$ cat src/rtl/mult_div_unit.sv
// rtl/mult_div_unit.sv - multi-cycle MULT/MULTU/DIV/DIVU unit with HI/LO registers
//
// Ports:
//   clock     in   rising-edge clock
//   reset     in   asynchronous active-low reset
//   start     in   launch request, sampled only in IDLE
//   op        in   00 MULT, 01 MULTU, 10 DIV, 11 DIVU
//   a, b      in   operands (rs / dividend, rt / divisor)
//   hi_we     in   MTHI strobe (IDLE only)
//   lo_we     in   MTLO strobe (IDLE only)
//   wdata     in   MTHI/MTLO data
//   hi, lo    out  architectural HI/LO registers
//   busy      out  state is not IDLE
//   done      out  one-cycle completion pulse
//   div_zero  out  divide-by-zero flag, valid while done
module mult_div_unit #(
  parameter int WIDTH = 32
) (
  input  logic             clock,
  input  logic             reset,
  input  logic             start,
  input  logic [1:0]       op,
  input  logic [WIDTH-1:0] a,
  input  logic [WIDTH-1:0] b,
  input  logic             hi_we,
  input  logic             lo_we,
  input  logic [WIDTH-1:0] wdata,
  output logic [WIDTH-1:0] hi,
  output logic [WIDTH-1:0] lo,
  output logic             busy,
  output logic             done,
  output logic             div_zero
);

  localparam int CW = $clog2(WIDTH + 1);

  typedef enum logic [1:0] {
    IDLE = 2'd0,
    RUN  = 2'd1,
    FIX  = 2'd2,
    DONE = 2'd3
  } state_t;

  state_t state, next_state;

  logic [2*WIDTH-1:0] acc;       // mul: {partial upper, multiplier}; div: {remainder, quotient}
  logic [WIDTH-1:0]   operand;   // multiplicand or divisor magnitude
  logic [CW-1:0]      count;
  logic               is_div;
  logic               lo_neg;    // product sign (mul) / quotient sign (div)
  logic               hi_neg;    // product sign (mul) / remainder sign (div)
  logic               dz;

  // Launch-time decode
  logic             op_signed, op_div, b_zero;
  logic [WIDTH-1:0] a_mag, b_mag;

  assign op_signed = ~op[0];
  assign op_div    = op[1];
  assign b_zero    = (b == '0);
  assign a_mag     = (op_signed && a[WIDTH-1]) ? (~a + 1'b1) : a;
  assign b_mag     = (op_signed && b[WIDTH-1]) ? (~b + 1'b1) : b;

  // One shift-add multiply step: the carry out of the add becomes the new MSB
  // once the whole product shifts right.
  logic [WIDTH:0]     mul_sum;
  logic [2*WIDTH-1:0] mul_next;

  assign mul_sum  = {1'b0, acc[2*WIDTH-1:WIDTH]} + (acc[0] ? {1'b0, operand} : '0);
  assign mul_next = {mul_sum, acc[WIDTH-1:1]};

  // One restoring divide step: trial is the remainder shifted left with the
  // next dividend bit brought in from the quotient half.
  logic [WIDTH:0]     div_trial, div_diff;
  logic [2*WIDTH-1:0] div_next;

  assign div_trial = acc[2*WIDTH-1:WIDTH-1];
  assign div_diff  = div_trial - {1'b0, operand};
  assign div_next  = div_diff[WIDTH] ? {div_trial[WIDTH-1:0], acc[WIDTH-2:0], 1'b0}
                                     : {div_diff[WIDTH-1:0],  acc[WIDTH-2:0], 1'b1};

  // Sign fix-up of the finished magnitudes
  logic [2*WIDTH-1:0] prod_fixed;
  logic [WIDTH-1:0]   quo_fixed, rem_fixed;

  assign prod_fixed = lo_neg ? (~acc + 1'b1) : acc;
  assign quo_fixed  = lo_neg ? (~acc[WIDTH-1:0] + 1'b1) : acc[WIDTH-1:0];
  assign rem_fixed  = hi_neg ? (~acc[2*WIDTH-1:WIDTH] + 1'b1) : acc[2*WIDTH-1:WIDTH];

  // State register
  always_ff @(posedge clock or negedge reset) begin
    if (!reset) state <= IDLE;
    else        state <= next_state;
  end

  // Next-state logic
  always_comb begin
    next_state = state;
    case (state)
      IDLE: if (start) next_state = (op_div && b_zero) ? DONE : RUN;
      RUN:  if (count == CW'(1)) next_state = FIX;
      FIX:  next_state = DONE;
      DONE: next_state = IDLE;
      default: next_state = IDLE;
    endcase
  end

  // Output logic
  always_comb begin
    busy     = (state != IDLE);
    done     = (state == DONE);
    div_zero = (state == DONE) && dz;
  end

  // Datapath and HI/LO
  always_ff @(posedge clock or negedge reset) begin
    if (!reset) begin
      acc     <= '0;
      operand <= '0;
      count   <= '0;
      is_div  <= 1'b0;
      lo_neg  <= 1'b0;
      hi_neg  <= 1'b0;
      dz      <= 1'b0;
      hi      <= '0;
      lo      <= '0;
    end else begin
      case (state)
        IDLE: begin
          if (hi_we) hi <= wdata;
          if (lo_we) lo <= wdata;
          if (start) begin
            is_div  <= op_div;
            count   <= CW'(WIDTH);
            dz      <= op_div && b_zero;
            lo_neg  <= op_signed && (a[WIDTH-1] ^ b[WIDTH-1]);
            if (op_div) begin
              acc     <= {{WIDTH{1'b0}}, a_mag};
              operand <= b_mag;
              hi_neg  <= op_signed && a[WIDTH-1];
            end else begin
              acc     <= {{WIDTH{1'b0}}, b_mag};
              operand <= a_mag;
              hi_neg  <= op_signed && (a[WIDTH-1] ^ b[WIDTH-1]);
            end
          end
        end
        RUN: begin
          acc   <= is_div ? div_next : mul_next;
          count <= count - 1'b1;
        end
        FIX: begin
          if (is_div) begin
            lo <= quo_fixed;
            hi <= rem_fixed;
          end else begin
            lo <= prod_fixed[WIDTH-1:0];
            hi <= prod_fixed[2*WIDTH-1:WIDTH];
          end
        end
        default: ;
      endcase
    end
  end

endmodule

$ cat config.mk
export PLATFORM = ihp-sg13g2
export DESIGN_NAME = mult_div_unit
export DESIGN_NICKNAME = d
export VERILOG_FILES = /design/src/rtl/mult_div_unit.sv
export SDC_FILE = /design/constraint.sdc
export NUM_CORES = 1
export LEC_CHECK = 0
export CORE_UTILIZATION = 59
export CTS_BUF_LIST = sg13g2_buf_4 sg13g2_buf_8
export DETAILED_ROUTE_END_ITERATION = 16
export DONT_BUFFER_PORTS = 1
export PLACE_DENSITY = 0.87
export SYNTH_ARGS = -nofsm -noshare
export SYNTH_HDL_FRONTEND = slang
export SYNTH_SLANG_ARGS = --single-unit
$ cat constraint.sdc
create_clock -name clock -period 2.93 [get_ports clock]
set_clock_uncertainty 0.05 [all_clocks]
set_input_delay 0.293 -clock clock [delete_from_list [all_inputs] [get_ports clock]]
set_output_delay 0.293 -clock clock [all_outputs]
set_load 0.1 [all_outputs]
Yosys cells after proc, flatten, opt, wreduce, memory -nomap -nowiden
Index checks and enable logic that the tools add are counted.

operators by class
  bitwise operators = 7
  reductions and logical operators = 15
  mux-type cells = 25
  eq/ne operators = 8
  add/subtract/negate cells = 8

operators with widths
  operator               number
  $mux 32                11
  $mux 64                4
  $add 32x1->32 const B  4
  $not 32->32            4
  $pmux 32 s2            2
  $pmux 64 s2            1
  $add 64x1->64 const B  1
  $not 64->64            1
  $add 32x32->33         1
  $sub 33x32->33         1
  $logic_not 32->1       1
  $pmux 6 s2             1
  $reduce_and 2->1       5
  $ne 2x2->1 const B     4
  $pmux 2 s4             1
  $eq 6x1->1 const B     1
  $mux 2                 3
  $mux 6                 1
  $reduce_bool 2->1      3
  $sub 6x1->6 const B    1
  $logic_and 1x1->1      5
  $eq 2x2->1 const B     2
  $eq 2x1->1 const B     1
  $logic_not 2->1        1
  3 further kinds        3

storage, ports and cells
  bits of input ports = 103
  register bits = 172
  output and inout port bits = 67
  logic and storage cells = 73

Longest topological paths before layout
Gate-level depths: netlist of the first run.

  depth in word-level cells = 6
  gate-level depth with buffers = 23
  gate-level depth less buffers = 16

Least setup slack after synthesis of the first run
OpenSTA, ideal clock, no wires.

  path kind = in2reg
  start = input port a[0]
  end = register acc[30]
  slack = 217 ps
  setup time = 122 ps
  cell stages on the path = 19
  required time = 2758 ps
  arrival time = 2541 ps
  path buffers = 3
  path through = buf_4 or4_1 buf_1 nor4_2 nand4_1 nor4_1 nand2b_1 nor4_2 nand2b_1 or4_1 buf_1 nor4_1 nand2b_1 nand2_1 xor2_1 nand2_1 o21ai_1 a21oi_1 mux2_1

between the ends
  word-level cells in the longest chain between the ends = 6

ends and longest elaborated chain
  what                  line  text
  start, declared       23    input logic [WIDTH-1:0] a,
  $not 32->32           61    assign a_mag = (op_signed && a[WIDTH-1]) ? (~a + 1'b1) : a;
  $add 32x1->32         61
  $mux 32               61
  $mux 32               137   if (op_div) begin
  $mux 64               132   if (start) begin
  $pmux 64 s2           128   case (state)
  end signal, assigned  138   acc <= {{WIDTH{1'b0}}, a_mag};
  end signal, assigned  142   acc <= {{WIDTH{1'b0}}, b_mag};
  end signal, assigned  149   acc <= is_div ? div_next : mul_next;
  end, declared         46    logic [2*WIDTH-1:0] acc;

No other way between the ends. The select of a mux whose other input is x is not followed.
A chain may end at the register's enable or synchronous reset.

Worst setup path in the final report of the first run
  start = register acc[31]
  end = register acc[33]

between the ends
  word-level cells in the longest chain between the ends = 4

ends and longest elaborated chain
  what            line  text
  $sub 33x32->33  78    assign div_diff = div_trial - {1'b0, operand};
  $mux 64         79    assign div_next = div_diff[WIDTH] ? {div_trial[WIDTH-1:0], acc[WIDTH-2:0], 1'b0}
  $mux 64         149
  $pmux 64 s2     128

No other way between the ends.

==> implementation parameters, run 1 <==
Parameter                              Value

Floorplan
  Area of the placeable core ... roughly 0.047 mm2
  Standard-cell row count ... 57
  Starting utilization of the core area ... 0.603
  Die outline height ... around 250 um
  Tap cell instance count ... 0
  Horizontal die dimension ... approximately 250 um
  Number of I/O pins ... 170
  Die Outline Area ... 0.0648 mm2

Logic synthesis
  Synthesized area ... ~0.028 mm2
  Sequential element share of the synthesized area ... 0.297
  Gate count of the mapped netlist ... approximately 2.2k
  Post-synthesis area per instance ... between 10 and 15 um2
  Count of distinct cell types in the synthesized netlist ... 36
  Area share of xor/xnor cells in the synthesized design ... 0.117
  Area fraction in compound gates after synthesis ... 0.183
  Share of synthesized cell area in and, or, nand and nor gates ... 0.250
  Multiplexer share of the synthesized area ... 0.0677
  Yosys warnings ... 1
  Synthesized Nets ... between 2k and 2.5k
  Post-synthesis sequential element count ... roughly 170
  Main combinational cell family by area after synthesis ... simple AND/OR/NAND/NOR gates

Detailed routing
  Detailed Route Iter0 Violations ... 1804
  Total detailed-routing wirelength ... about 75000 um
  Antenna viol nets, final ... 0
  Detail-routed net length per standard cell ... between 30 and 40 um
  Final routed DRC violation total ... 0
  Total iterations of the first detailed-routing run ... 5
  Total number of vias ... between 15k and 20k
  Vias per inst ... between 7 and 8

Placed design
  Number of port buffers ... 0
  Half-perimeter wire length after placement ... about 56000 um
  Placed cell count ... 2181
  Placed instance area ... around 0.028 mm2
  Weighted congestion at the end of routability-driven global placement ... 0.611

Global route
  Metal2 Usage GRT ... 0.356
  Initial antenna violation count ... 0
  Overall overflow remaining after global route ... 0
  Gr usage total ... 0.140
  Global-route wire length before repair ... roughly 110000 um
  Metal3 Track Usage GR ... 0.200
  Vias in the first global route ... about 15k
  Most congested layer reported by global routing ... Metal2
  Pin count of the biggest net entering global routing ... around 170
  GR Metal4 Demand/Resource ... 0.0210

Critical path
  CP Data Required Time ... ~3.1 ns
  Number of cells traversed by the worst register-to-register path ... 36
  Endpoint kind of the worst setup timing path ... flip-flop
  Startpoint of the worst setup timing path ... acc[31]$_DFFE_PN0P_
  Cell at the slowest stage of the critical path ... dfrbpq_2
  Category of the critical setup timing path ... flip-flop to flip-flop
  Startpoint class of the critical path ... flip-flop
  Critical Path Most Common Cell ... buf_1
  Slowest Stage Delay on Critical Path ... roughly 0.19 ns
  Startpoint of the worst register-to-register path ... acc[31]$_DFFE_PN0P_
  Crit path max fanout ... 3
  Data arrival time at the worst-slack endpoint ... around 3.4 ns

CTS
  Number of hold buffers added after CTS ... 0
  Worst-Skew Late Latency ... roughly 0.32 ns
  Cts bufs inserted ... around 50
  Clock tree buffer depth ... 3
  Number of H-tree levels ... 5
  Cell at the root of the clock tree ... buf_8
  Clk pin slew, worst setup/hold paths ... ~0.030 ns
  CTS sink cnt ... around 170
  TritonCTS clock tree ... built

Final layout
  Non-filler cells, final ... between 2k and 2.5k
  Final-layout fill cell count ... 2263
  Area of all sequential standard cells ... ~0.0084 mm2
  Area growth from synthesis to layout ... 7.05%
  Footprint of the multi-input gates ... between 0.015 and 0.02 mm2
  Antenna diode count ... 0
  Fraction of the core area covered by cells at the end of the flow ... 0.645
  Proportion of layout cells with a drive suffix above 1 ... 0.0511
  Non-Filler Cell Area, Final ... roughly 0.030 mm2
  Final net count ... about 2.4k

STA
  Worst Max-Slew Pin Slew ... 0.523 ns
  Max-slew violation total from the final report ... 0
  # setup viols final ... 34
  Post-route fraction of the period consumed by the critical path ... 1.10
  Fin worst setup slack ... -0.286 ns
  Max Fclk ... approximately 0.31 GHz
  Max-slew headroom at the worst pin ... 0.792
  Unrepaired setup endpoints after global routing ... yes
  Pins over their fanout limit ... 1
  Final Hold Viols ... 0
  Period minus WS final ... 3.22 ns

Pwr
  PD cells ... approximately 570 mW/mm2
  Static power due to leakage ... approximately 1.2 uW
  Largest vdd supply drop ... ~8600 uV

Status
  Result of the run ... finished with violations
  Violations in the final reports ... max-fanout violations, negative setup slack

Flow run
  Number of violations of the max-capacitance limit ... 0

Worst hold path
  Path type of the worst min-delay path ... primary input to flip-flop
  Worst hold path stage count ... 2
  Start point of the worst min-delay path ... op[1]
-- state kept, by name, indices dropped and copies added (netlist names), 2 cells and up --
name and count:
hi 32, lo 32, state 2, operand 32, acc 64, count 6
-- synth_stat cells, drive strengths merged --
master	instances	area share
nand3	54	0.017
or3	7	0.0031
nand3b	6	0.0027
nor4	27	0.013
inv	69	0.013
and3	16	0.0072
nor2	186	0.048
nand2b	58	0.019
buf	271	0.073
nand2	287	0.074
or2	25	0.0080
a21oi	139	0.045
or4	6	0.0031
a221oi	34	0.017
xnor2	157	0.080
o21ai	290	0.093
a22oi	53	0.020
nor3	53	0.017
mux2	106	0.068
a21o	18	0.0080
xor2	73	0.037
nor2b	38	0.012
and2	38	0.012
dfrbpq	172	0.30
and4	8	0.0041
nand4	24	0.0092
-- path summary, 6_finish.rpt --
path                       slack [ns]              endpoint
min                              0.06        dz$_DFFE_PN0P_
max reg2reg                     -0.29   acc[33]$_DFFE_PN0P_
max                             -0.29   acc[33]$_DFFE_PN0P_
max in group asynchronous        2.49    hi[26]$_DFFE_PN0P_
min in group asynchronous        0.08  count[2]$_DFFE_PN0P_
min reg2reg                      0.27  count[3]$_DFFE_PN0P_
-- placed cells by master (no fill, tap or decap), drive strengths merged --
| cell | n |
|---|---|
| mux2 | 106 |
| and3 | 16 |
| a221oi | 34 |
| nor2 | 186 |
| or4 | 6 |
| nand3 | 54 |
| dfrbpq | 172 |
| or3 | 7 |
| inv | 81 |
| nand4 | 24 |
| a22oi | 53 |
| nor4 | 27 |
| nand2 | 287 |
| or2 | 25 |
| nor3 | 53 |
| and4 | 8 |
| nand2b | 58 |
| xnor2 | 157 |
| a21o | 18 |
| o21ai | 290 |
| xor2 | 73 |
| nor2b | 38 |
| nand3b | 6 |
| and2 | 38 |
| buf | 394 |
| a21oi | 139 |
-- per-layer routing --
metal | wire length, um | part of all wire
Metal4 | 10700 | 0.14
Metal3 | 29800 | 0.40
Metal2 | 34600 | 0.46
Metal5 | 228 | 0.0030
-- cells by family (layout without fill, tap and decap cells) --
kind of cell,Yosys count,in the layout
buf+inv,340,475
xor+xnor,230,230
flops,172,172
mux,106,106
compound gates,534,534
simple gates,833,833
-- final cells by class --
class / instances / area share
Sequential cell: 172 / 0.277
Clock inverter: 12 / 0.00215
Multi-Input combinational cell: 1703 / 0.582
Timing Repair Buffer: 345 / 0.0885
Clock buffer: 49 / 0.0380
Inverter: 69 / 0.0123
-- through the flow --
stage | TNS (ns) | power, uW | setup slack (ns) | hold slack [ns]
2_1_floorplan | 0 | 12400 | 0.217 | 0.212
3_3_place_gp | 0 | 14100 | 0.0512 | 0.247
3_5_place_dp | -0.185 | 14400 | -0.0764 | 0.256
4_1_cts | 0 | 16400 | 0.00693 | 0.0478
5_1_grt | -11.31 | 18100 | -0.478 | 0.0436
6_report | -3.63 | 17200 | -0.286 | 0.0609
-- critical path, delay by kind of cell, from the launching register on --
family / cells / cell delay [ns]
XOR/XNOR: 2 / 0.23
AO/OA/AOI/OAI: 1 / 0.07
buffers and inverters: 31 / 2.34
AND/OR/NAND/NOR: 2 / 0.20
flip-flops: 1 / 0.19
-- where the power goes --
part	switching (uW)	internal, uW
clock network	776	1240
logic	4840	3340
registers	2300	4720
-- what timing repair did --
item                       4_1_cts  5_1_grt
setup endpoints to repair        6       51
gates resized for setup          0       46
setup buffers                    1      108
cloned                           0        0
pin swaps                        1       53
No activity file was read; power rests on OpenSTA's default activity.
==> inputs of run 2 (changes only) <==
Settings changed: CORE_MARGIN from default to 20, CORE_UTILIZATION 59 to 60, PLACE_DENSITY 0.87 to 0.88.
==> run 2 against run 1 <==
- the run still ends with max-fanout violations, negative setup slack unresolved
- core utilization rose by 0.97 points
- register-to-register slack improved by 0.13 ns
- global-route usage decreased by 0.060 points
- critical endpoint unchanged
- highest routed layer unchanged
==> implementation parameters, run 2 (synthesis results as in run 1) <==
Parameter                              Value

STA
  # setup viols final ... 15 (was 34)
  Max Fclk ... 0.324 GHz (was 0.311 GHz)
  Unrepaired setup endpoints after global routing ... yes (unchanged)
  Max-slew violation total from the final report ... 0 (unchanged)
  Period minus WS final ... 3.09 ns (was 3.22 ns)
  Total Negative Setup Slacks ... -0.585 ns (was -3.63 ns)
  Fin worst setup slack ... -0.156 ns (was -0.286 ns)
  Final Hold Viols ... 0 (unchanged)
  Max-slew headroom at the worst pin ... 0.766 (was 0.792)
  Post-route fraction of the period consumed by the critical path ... 1.05 (was 1.10)
  Worst Max-Slew Pin Slew ... 0.587 ns (was 0.523 ns)
  Pins over their fanout limit ... 1 (unchanged)

Critical path
  Top Family by Delay on Critical Path ... buffers and inverters (unchanged)
  Startpoint class of the critical path ... flip-flop (unchanged)
  Critical Path Most Common Cell ... buf_1 (unchanged)
  Number of buffers and inverters on the critical path ... 28 (was 31)
  Flop2flop setup slack ... -0.16 ns (was -0.29 ns)
  Cell at the slowest stage of the critical path ... dfrbpq_1 (was dfrbpq_2)
  Number of cells traversed by the worst register-to-register path ... 33 (was 36)
  Data arrival time at the worst-slack endpoint ... 3.23 ns (was 3.35 ns)
  Critical Path Stages ... 33 (was 36)
  Category of the critical setup timing path ... flip-flop to flip-flop (unchanged)
  Crit path max fanout ... 3 (unchanged)
  Endpoint kind of the worst setup timing path ... flip-flop (unchanged)
  Slowest Stage Delay on Critical Path ... 0.19 ns (about the same)
  CP Data Required Time ... 3.07 ns (was 3.06 ns)

Detailed routing
  Total iterations of the first detailed-routing run ... 5 (unchanged)
  Final routed DRC violation total ... 0 (unchanged)
  Vias per inst ... 7.44 (was 7.38)
  Total detailed-routing wirelength ... 75600 um (was 75400 um)
  Detail-routed net length per standard cell ... 32.8 um (was 32.1 um)
  Detailed Route Iter0 Violations ... 1520 (was 1804)
  Total number of vias ... 17.2k (was 17.3k)
  Antenna viol nets, final ... 0 (unchanged)

Placed design
  Placed instance area ... 0.0282 mm2 (about the same)
  Placed cell count ... 2190 (was 2181)
  Weighted congestion at the end of routability-driven global placement ... 0.590 (was 0.611)
  Number of port buffers ... 0 (unchanged)
  Half-perimeter wire length after placement ... 56900 um (was 55900 um)

Floorplan
  Standard-cell row count ... 56 (was 57)
  Die outline height ... 258 um (was 254 um)
  Area of the placeable core ... 0.0460 mm2 (was 0.0472 mm2)
  Starting utilization of the core area ... 0.617 (was 0.603)
  Horizontal die dimension ... 258 um (was 254 um)
  Number of I/O pins ... 170 (unchanged)
  Tap cell instance count ... 0 (unchanged)
  Die Outline Area ... 0.0664 mm2 (was 0.0648 mm2)

Pwr
  Static power due to leakage ... 1.19 uW (was 1.25 uW)
  PD cells ... 570 mW/mm2 (was 566 mW/mm2)
  Largest vdd supply drop ... 8580 uV (was 8610 uV)

Status
  Violations in the final reports ... max-fanout violations, negative setup slack (unchanged)
  Result of the run ... finished with violations (unchanged)

Global route
  Vias in the first global route ... 14.9k (about the same)
  Initial antenna violation count ... 0 (unchanged)
  Overall overflow remaining after global route ... 0 (unchanged)
  Global-route wire length before repair ... 108000 um (was 106000 um)
  Gr usage total ... 0.139 (was 0.140)
  Pin count of the biggest net entering global routing ... 173 (unchanged)

Final layout
  Largest register by flop count ... acc (unchanged)
  Non-Filler Cell Area, Final ... 0.0301 mm2 (was 0.0304 mm2)
  Proportion of layout cells with a drive suffix above 1 ... 0.0577 (was 0.0511)
  Most frequent standard cell in the layout excluding fill and tap cells ... o21ai_1 (was buf_1)
  Non-filler cells, final ... 2305 (was 2350)
  Final-layout fill cell count ... 2191 (was 2263)
  Leading cell types in the layout, fill and taps excluded ... 290 x o21ai_1, 283 x nand2_1, 274 x buf_1 (was 321 x buf_1, 290 x o21ai_1, 284 x nand2_1)
  Antenna diode count ... 0 (unchanged)
  Flip-flop count of the largest register, all copies and words added ... 64 (unchanged)
  Area growth from synthesis to layout ... 6.05% (was 7.05%)
  Final net count ... 2398 (was 2443)

CTS
  Cts bufs inserted ... 49 (unchanged)
  TritonCTS clock tree ... built (unchanged)
  Cell at the root of the clock tree ... buf_8 (unchanged)
  Worst-Skew Late Latency ... 0.32 ns (about the same)
  Clock tree buffer depth ... 3 (unchanged)
  Clk pin slew, worst setup/hold paths ... 0.03 ns (about the same)
  Number of hold buffers added after CTS ... 0 (unchanged)
  CTS sink cnt ... 172 (unchanged)
  Number of H-tree levels ... 5 (unchanged)

Worst hold path
  Worst hold path stage count ... 2 (unchanged)
  Path type of the worst min-delay path ... primary input to flip-flop (unchanged)

Flow run
  Number of violations of the max-capacitance limit ... 0 (unchanged)
==> run 2: cell types whose count changed in the layout (fill, tap and decap cells not counted), sizes merged <==
cell | before | now
buf | 394 | 349
==> run 2: repair_timing <==
item / 4_1_cts / 5_1_grt
setup buffers: 0 / 55
endpoints found under the setup margin: 1 / 51
pin swaps: 1 / 41
resized for setup: 0 / 60
==> run 2: path summary, 6_finish.rpt <==
kind | start | to
min in group asynchronous | reset | count[5]$_DFFE_PN0P_
setup / recovery | acc[31]$_DFFE_PN0P_ | acc[33]$_DFFE_PN0P_
setup reg to reg | acc[31]$_DFFE_PN0P_ | acc[33]$_DFFE_PN0P_
max in group asynchronous | reset | acc[55]$_DFFE_PN0P_
hold / removal | op[0] | hi_neg$_DFFE_PN0P_
hold reg to reg | operand[24]$_DFFE_PN0P_ | operand[24]$_DFFE_PN0P_
==> run 2: metal layers <==
| metal | GRT usage | wire, um | vias up |
|---|---|---|---|
| Metal2 | 0.356 | 34600 | 7864 |
| Metal1 | - | - | 7733 |
| Metal3 | 0.206 | 30700 | 1493 |
| Metal4 | 0.0120 | 9790 | 64 |
| Metal5 | 0 | 409 | - |
==> run 2: through the flow <==
stage | power [uW] | worst slack, ns | hold slack, ns | utilization
CTS | 16400 | 0.000575 | 0.0456 | 0.639
global placement | 14000 | 0.0551 | 0.223 | 0.612
finish | 17200 | -0.156 | 0.0676 | 0.655
detailed placement | 14400 | -0.102 | 0.233 | 0.612
global route | 18000 | -0.263 | 0.0413 | 0.655
floorplan | 12400 | 0.217 | 0.212 | -
==> run 2: area by class of cell <==
class / instances / area, um2 / area share
Clock buffer: 49 / 1160 / 0.0384
Inverter: 69 / 377 / 0.0125
Sequential cell: 172 / 8440 / 0.280
Timing Repair Buffer: 300 / 2340 / 0.0776
Multi-Input combinational cell: 1703 / 17800 / 0.589
Clock inverter: 12 / 65.3 / 0.00217
==> run 2: report_power, final <==
part	switching (uW)	internal [uW]	total [uW]
logic	4880	3230	8120
registers	2320	4730	7040
clock network	780	1240	2020
==> inputs of run 3 (changes only) <==
Settings changed: SKIP_CTS_REPAIR_TIMING from default to 1.
==> run 3 against run 2 <==
- the run still ends with max-fanout violations, negative setup slack unresolved
- non-clock buffer count is 1 lower
- sequential power hardly changed
- setup slack better by 0.0080 ns
- wire length is 0.50% lower
- flip-flop and latch count stayed put
- sequential share of layout area hardly changed
- first-iteration DRC count is 2.2% higher
- hold slack better by 0.0018 ns
- count of clock-buffer cells in the layout stayed put
- core utilization is 0.10 points lower
- critical path depth stayed put
- clock power hardly changed
==> implementation parameters, run 3 (synthesis results as in run 1) <==
Parameter                              Value

Critical path
  Data arrival time at the worst-slack endpoint ... 3.22 ns (was 3.23 ns)
  Slowest Stage Delay on Critical Path ... 0.19 ns (about the same)
  Number of cells traversed by the worst register-to-register path ... 33 (unchanged)
  CP Data Required Time ... 3.07 ns (about the same)
  Endpoint kind of the worst setup timing path ... flip-flop (unchanged)
  Critical Path Most Common Cell ... buf_1 (unchanged)
  Startpoint class of the critical path ... flip-flop (unchanged)
  Category of the critical setup timing path ... flip-flop to flip-flop (unchanged)
  Crit path max fanout ... 3 (unchanged)
  Cell at the slowest stage of the critical path ... dfrbpq_1 (unchanged)

CTS
  TritonCTS clock tree ... built (unchanged)
  Worst-Skew Late Latency ... 0.32 ns (about the same)
  Cell at the root of the clock tree ... buf_8 (unchanged)
  Number of H-tree levels ... 5 (unchanged)
  Cts bufs inserted ... 49 (unchanged)
  Clock tree buffer depth ... 3 (unchanged)
  CTS sink cnt ... 172 (unchanged)
  Clk pin slew, worst setup/hold paths ... 0.03 ns (about the same)

Flow run
  Number of violations of the max-capacitance limit ... 0 (unchanged)

Floorplan
  Tap cell instance count ... 0 (unchanged)
  Area of the placeable core ... 0.0460 mm2 (unchanged)
  Die outline height ... 258 um (unchanged)
  Die Outline Area ... 0.0664 mm2 (unchanged)
  Number of I/O pins ... 170 (unchanged)
  Starting utilization of the core area ... 0.617 (unchanged)
  Horizontal die dimension ... 258 um (unchanged)
  Standard-cell row count ... 56 (unchanged)

Detailed routing
  Vias per inst ... 7.44 (about the same)
  Detail-routed net length per standard cell ... 32.6 um (was 32.8 um)
  Total detailed-routing wirelength ... 75200 um (was 75600 um)
  Detailed Route Iter0 Violations ... 1553 (was 1520)
  Antenna viol nets, final ... 0 (unchanged)
  Final routed DRC violation total ... 0 (unchanged)
  Total number of vias ... 17.1k (was 17.2k)
  Total iterations of the first detailed-routing run ... 5 (unchanged)

Final layout
  Antenna diode count ... 0 (unchanged)
  Largest register by flop count ... acc (unchanged)
  Leading cell types in the layout, fill and taps excluded ... 290 x o21ai_1, 283 x nand2_1, 273 x buf_1 (was 290 x o21ai_1, 283 x nand2_1, 274 x buf_1)
  Final net count ... 2397 (was 2398)
  Area growth from synthesis to layout ... 5.88% (was 6.05%)
  Most frequent standard cell in the layout excluding fill and tap cells ... o21ai_1 (unchanged)
  Final-layout fill cell count ... 2196 (was 2191)
  Proportion of layout cells with a drive suffix above 1 ... 0.0560 (was 0.0577)
  Flip-flop count of the largest register, all copies and words added ... 64 (unchanged)
  Fraction of the core area covered by cells at the end of the flow ... 0.654 (was 0.655)

STA
  Fin worst setup slack ... -0.148 ns (was -0.156 ns)
  Max-slew violation total from the final report ... 0 (unchanged)
  Post-route fraction of the period consumed by the critical path ... 1.05 (about the same)
  Unrepaired setup endpoints after global routing ... yes (unchanged)
  Pins over their fanout limit ... 1 (unchanged)
  Final Hold Viols ... 0 (unchanged)
  Period minus WS final ... 3.08 ns (was 3.09 ns)
  Max Fclk ... 0.325 GHz (was 0.324 GHz)
  # setup viols final ... 7 (was 15)
  Worst hold slack ... 0.0694 ns (was 0.0676 ns)
  Max-slew headroom at the worst pin ... 0.788 (was 0.766)
  Worst Max-Slew Pin Slew ... 0.531 ns (was 0.587 ns)

Pwr
  PD cells ... 568 mW/mm2 (was 570 mW/mm2)
  Pwr Total ... 17100 uW (was 17200 uW)
  Static power due to leakage ... 1.19 uW (about the same)
  Largest vdd supply drop ... 9170 uV (was 8580 uV)

Global route
  Initial antenna violation count ... 0 (unchanged)
  Global-route wire length before repair ... 108000 um (unchanged)
  Gr usage total ... 0.139 (unchanged)
  Overall overflow remaining after global route ... 0 (unchanged)
  Vias in the first global route ... 14.9k (unchanged)
  Pin count of the biggest net entering global routing ... 173 (unchanged)

Placed design
  Number of port buffers ... 0 (unchanged)
  Half-perimeter wire length after placement ... 56900 um (unchanged)
  Weighted congestion at the end of routability-driven global placement ... 0.590 (unchanged)

Status
  Violations in the final reports ... max-fanout violations, negative setup slack (unchanged)
  Result of the run ... finished with violations (unchanged)

Worst hold path
  Path type of the worst min-delay path ... primary input to flip-flop (unchanged)
  Worst hold path stage count ... 2 (unchanged)
[run 3: cell count changes in the layout (fill, tap and decap cells not counted), sizes merged]
| cell | delta |
|---|---|
| buf | -1 |
[run 3: final cells by class]
type | count | area (um2) | share of cell area
sequential | 172 | 8440 | 0.281
inverter | 69 | 377 | 0.0125
clock inverter | 12 | 65.3 | 0.00217
multi-input combinational | 1703 | 17700 | 0.589
timing repair buffer | 299 | 2320 | 0.0772
clock buffer | 49 | 1160 | 0.0384
[run 3: power breakdown]
group	switching, uW	internal (uW)	total (uW)
clock	772	1240	2010
combinational	4830	3220	8050
sequential	2310	4730	7030
total	7910	9180	17100
[run 3: path summary, 6_finish.rpt]
kind	startpoint	to	slack, ns
worst min-delay path	start	state[0]$_DFFE_PN0P_	0.07
worst min register to register	operand[24]$_DFFE_PN0P_	operand[24]$_DFFE_PN0P_	0.25
worst max-delay path	acc[31]$_DFFE_PN0P_	acc[33]$_DFFE_PN0P_	-0.15
max in group asynchronous	reset	acc[60]$_DFFE_PN0P_	2.37
min in group asynchronous	reset	count[5]$_DFFE_PN0P_	0.09
worst max register to register	acc[31]$_DFFE_PN0P_	acc[33]$_DFFE_PN0P_	-0.15
[run 3: metal layers]
layer | vias up | track usage | wire length (um)
Metal2 | 7868 | 0.356 | 34300
Metal4 | 87 | 0.0120 | 9770
Metal3 | 1445 | 0.206 | 30400
Metal1 | 7735 | - | -
Metal5 | - | 0 | 697
[run 3: stage by stage]
stage                     worst slack [ns]  instances  cell area, um2  TNS, ns
after floorplan                      0.217       2215           28400        0
after detailed placement            -0.102       2190           28200   -0.306
after global routing                -0.247       2304           30100    -4.02
after CTS                          -0.0105       2251           29400  -0.0105
after global placement              0.0551       2190           28200        0
final                               -0.148       2304           30100   -0.299
[run 3: critical path, delay by kind of cell, from the launching register on]
kind                   cells  cell delay, ns
AND/OR/NAND/NOR            2            0.24
XOR/XNOR                   2            0.21
flip-flops                 1            0.19
buffers and inverters     28            2.22
AO/OA/AOI/OAI              1            0.07
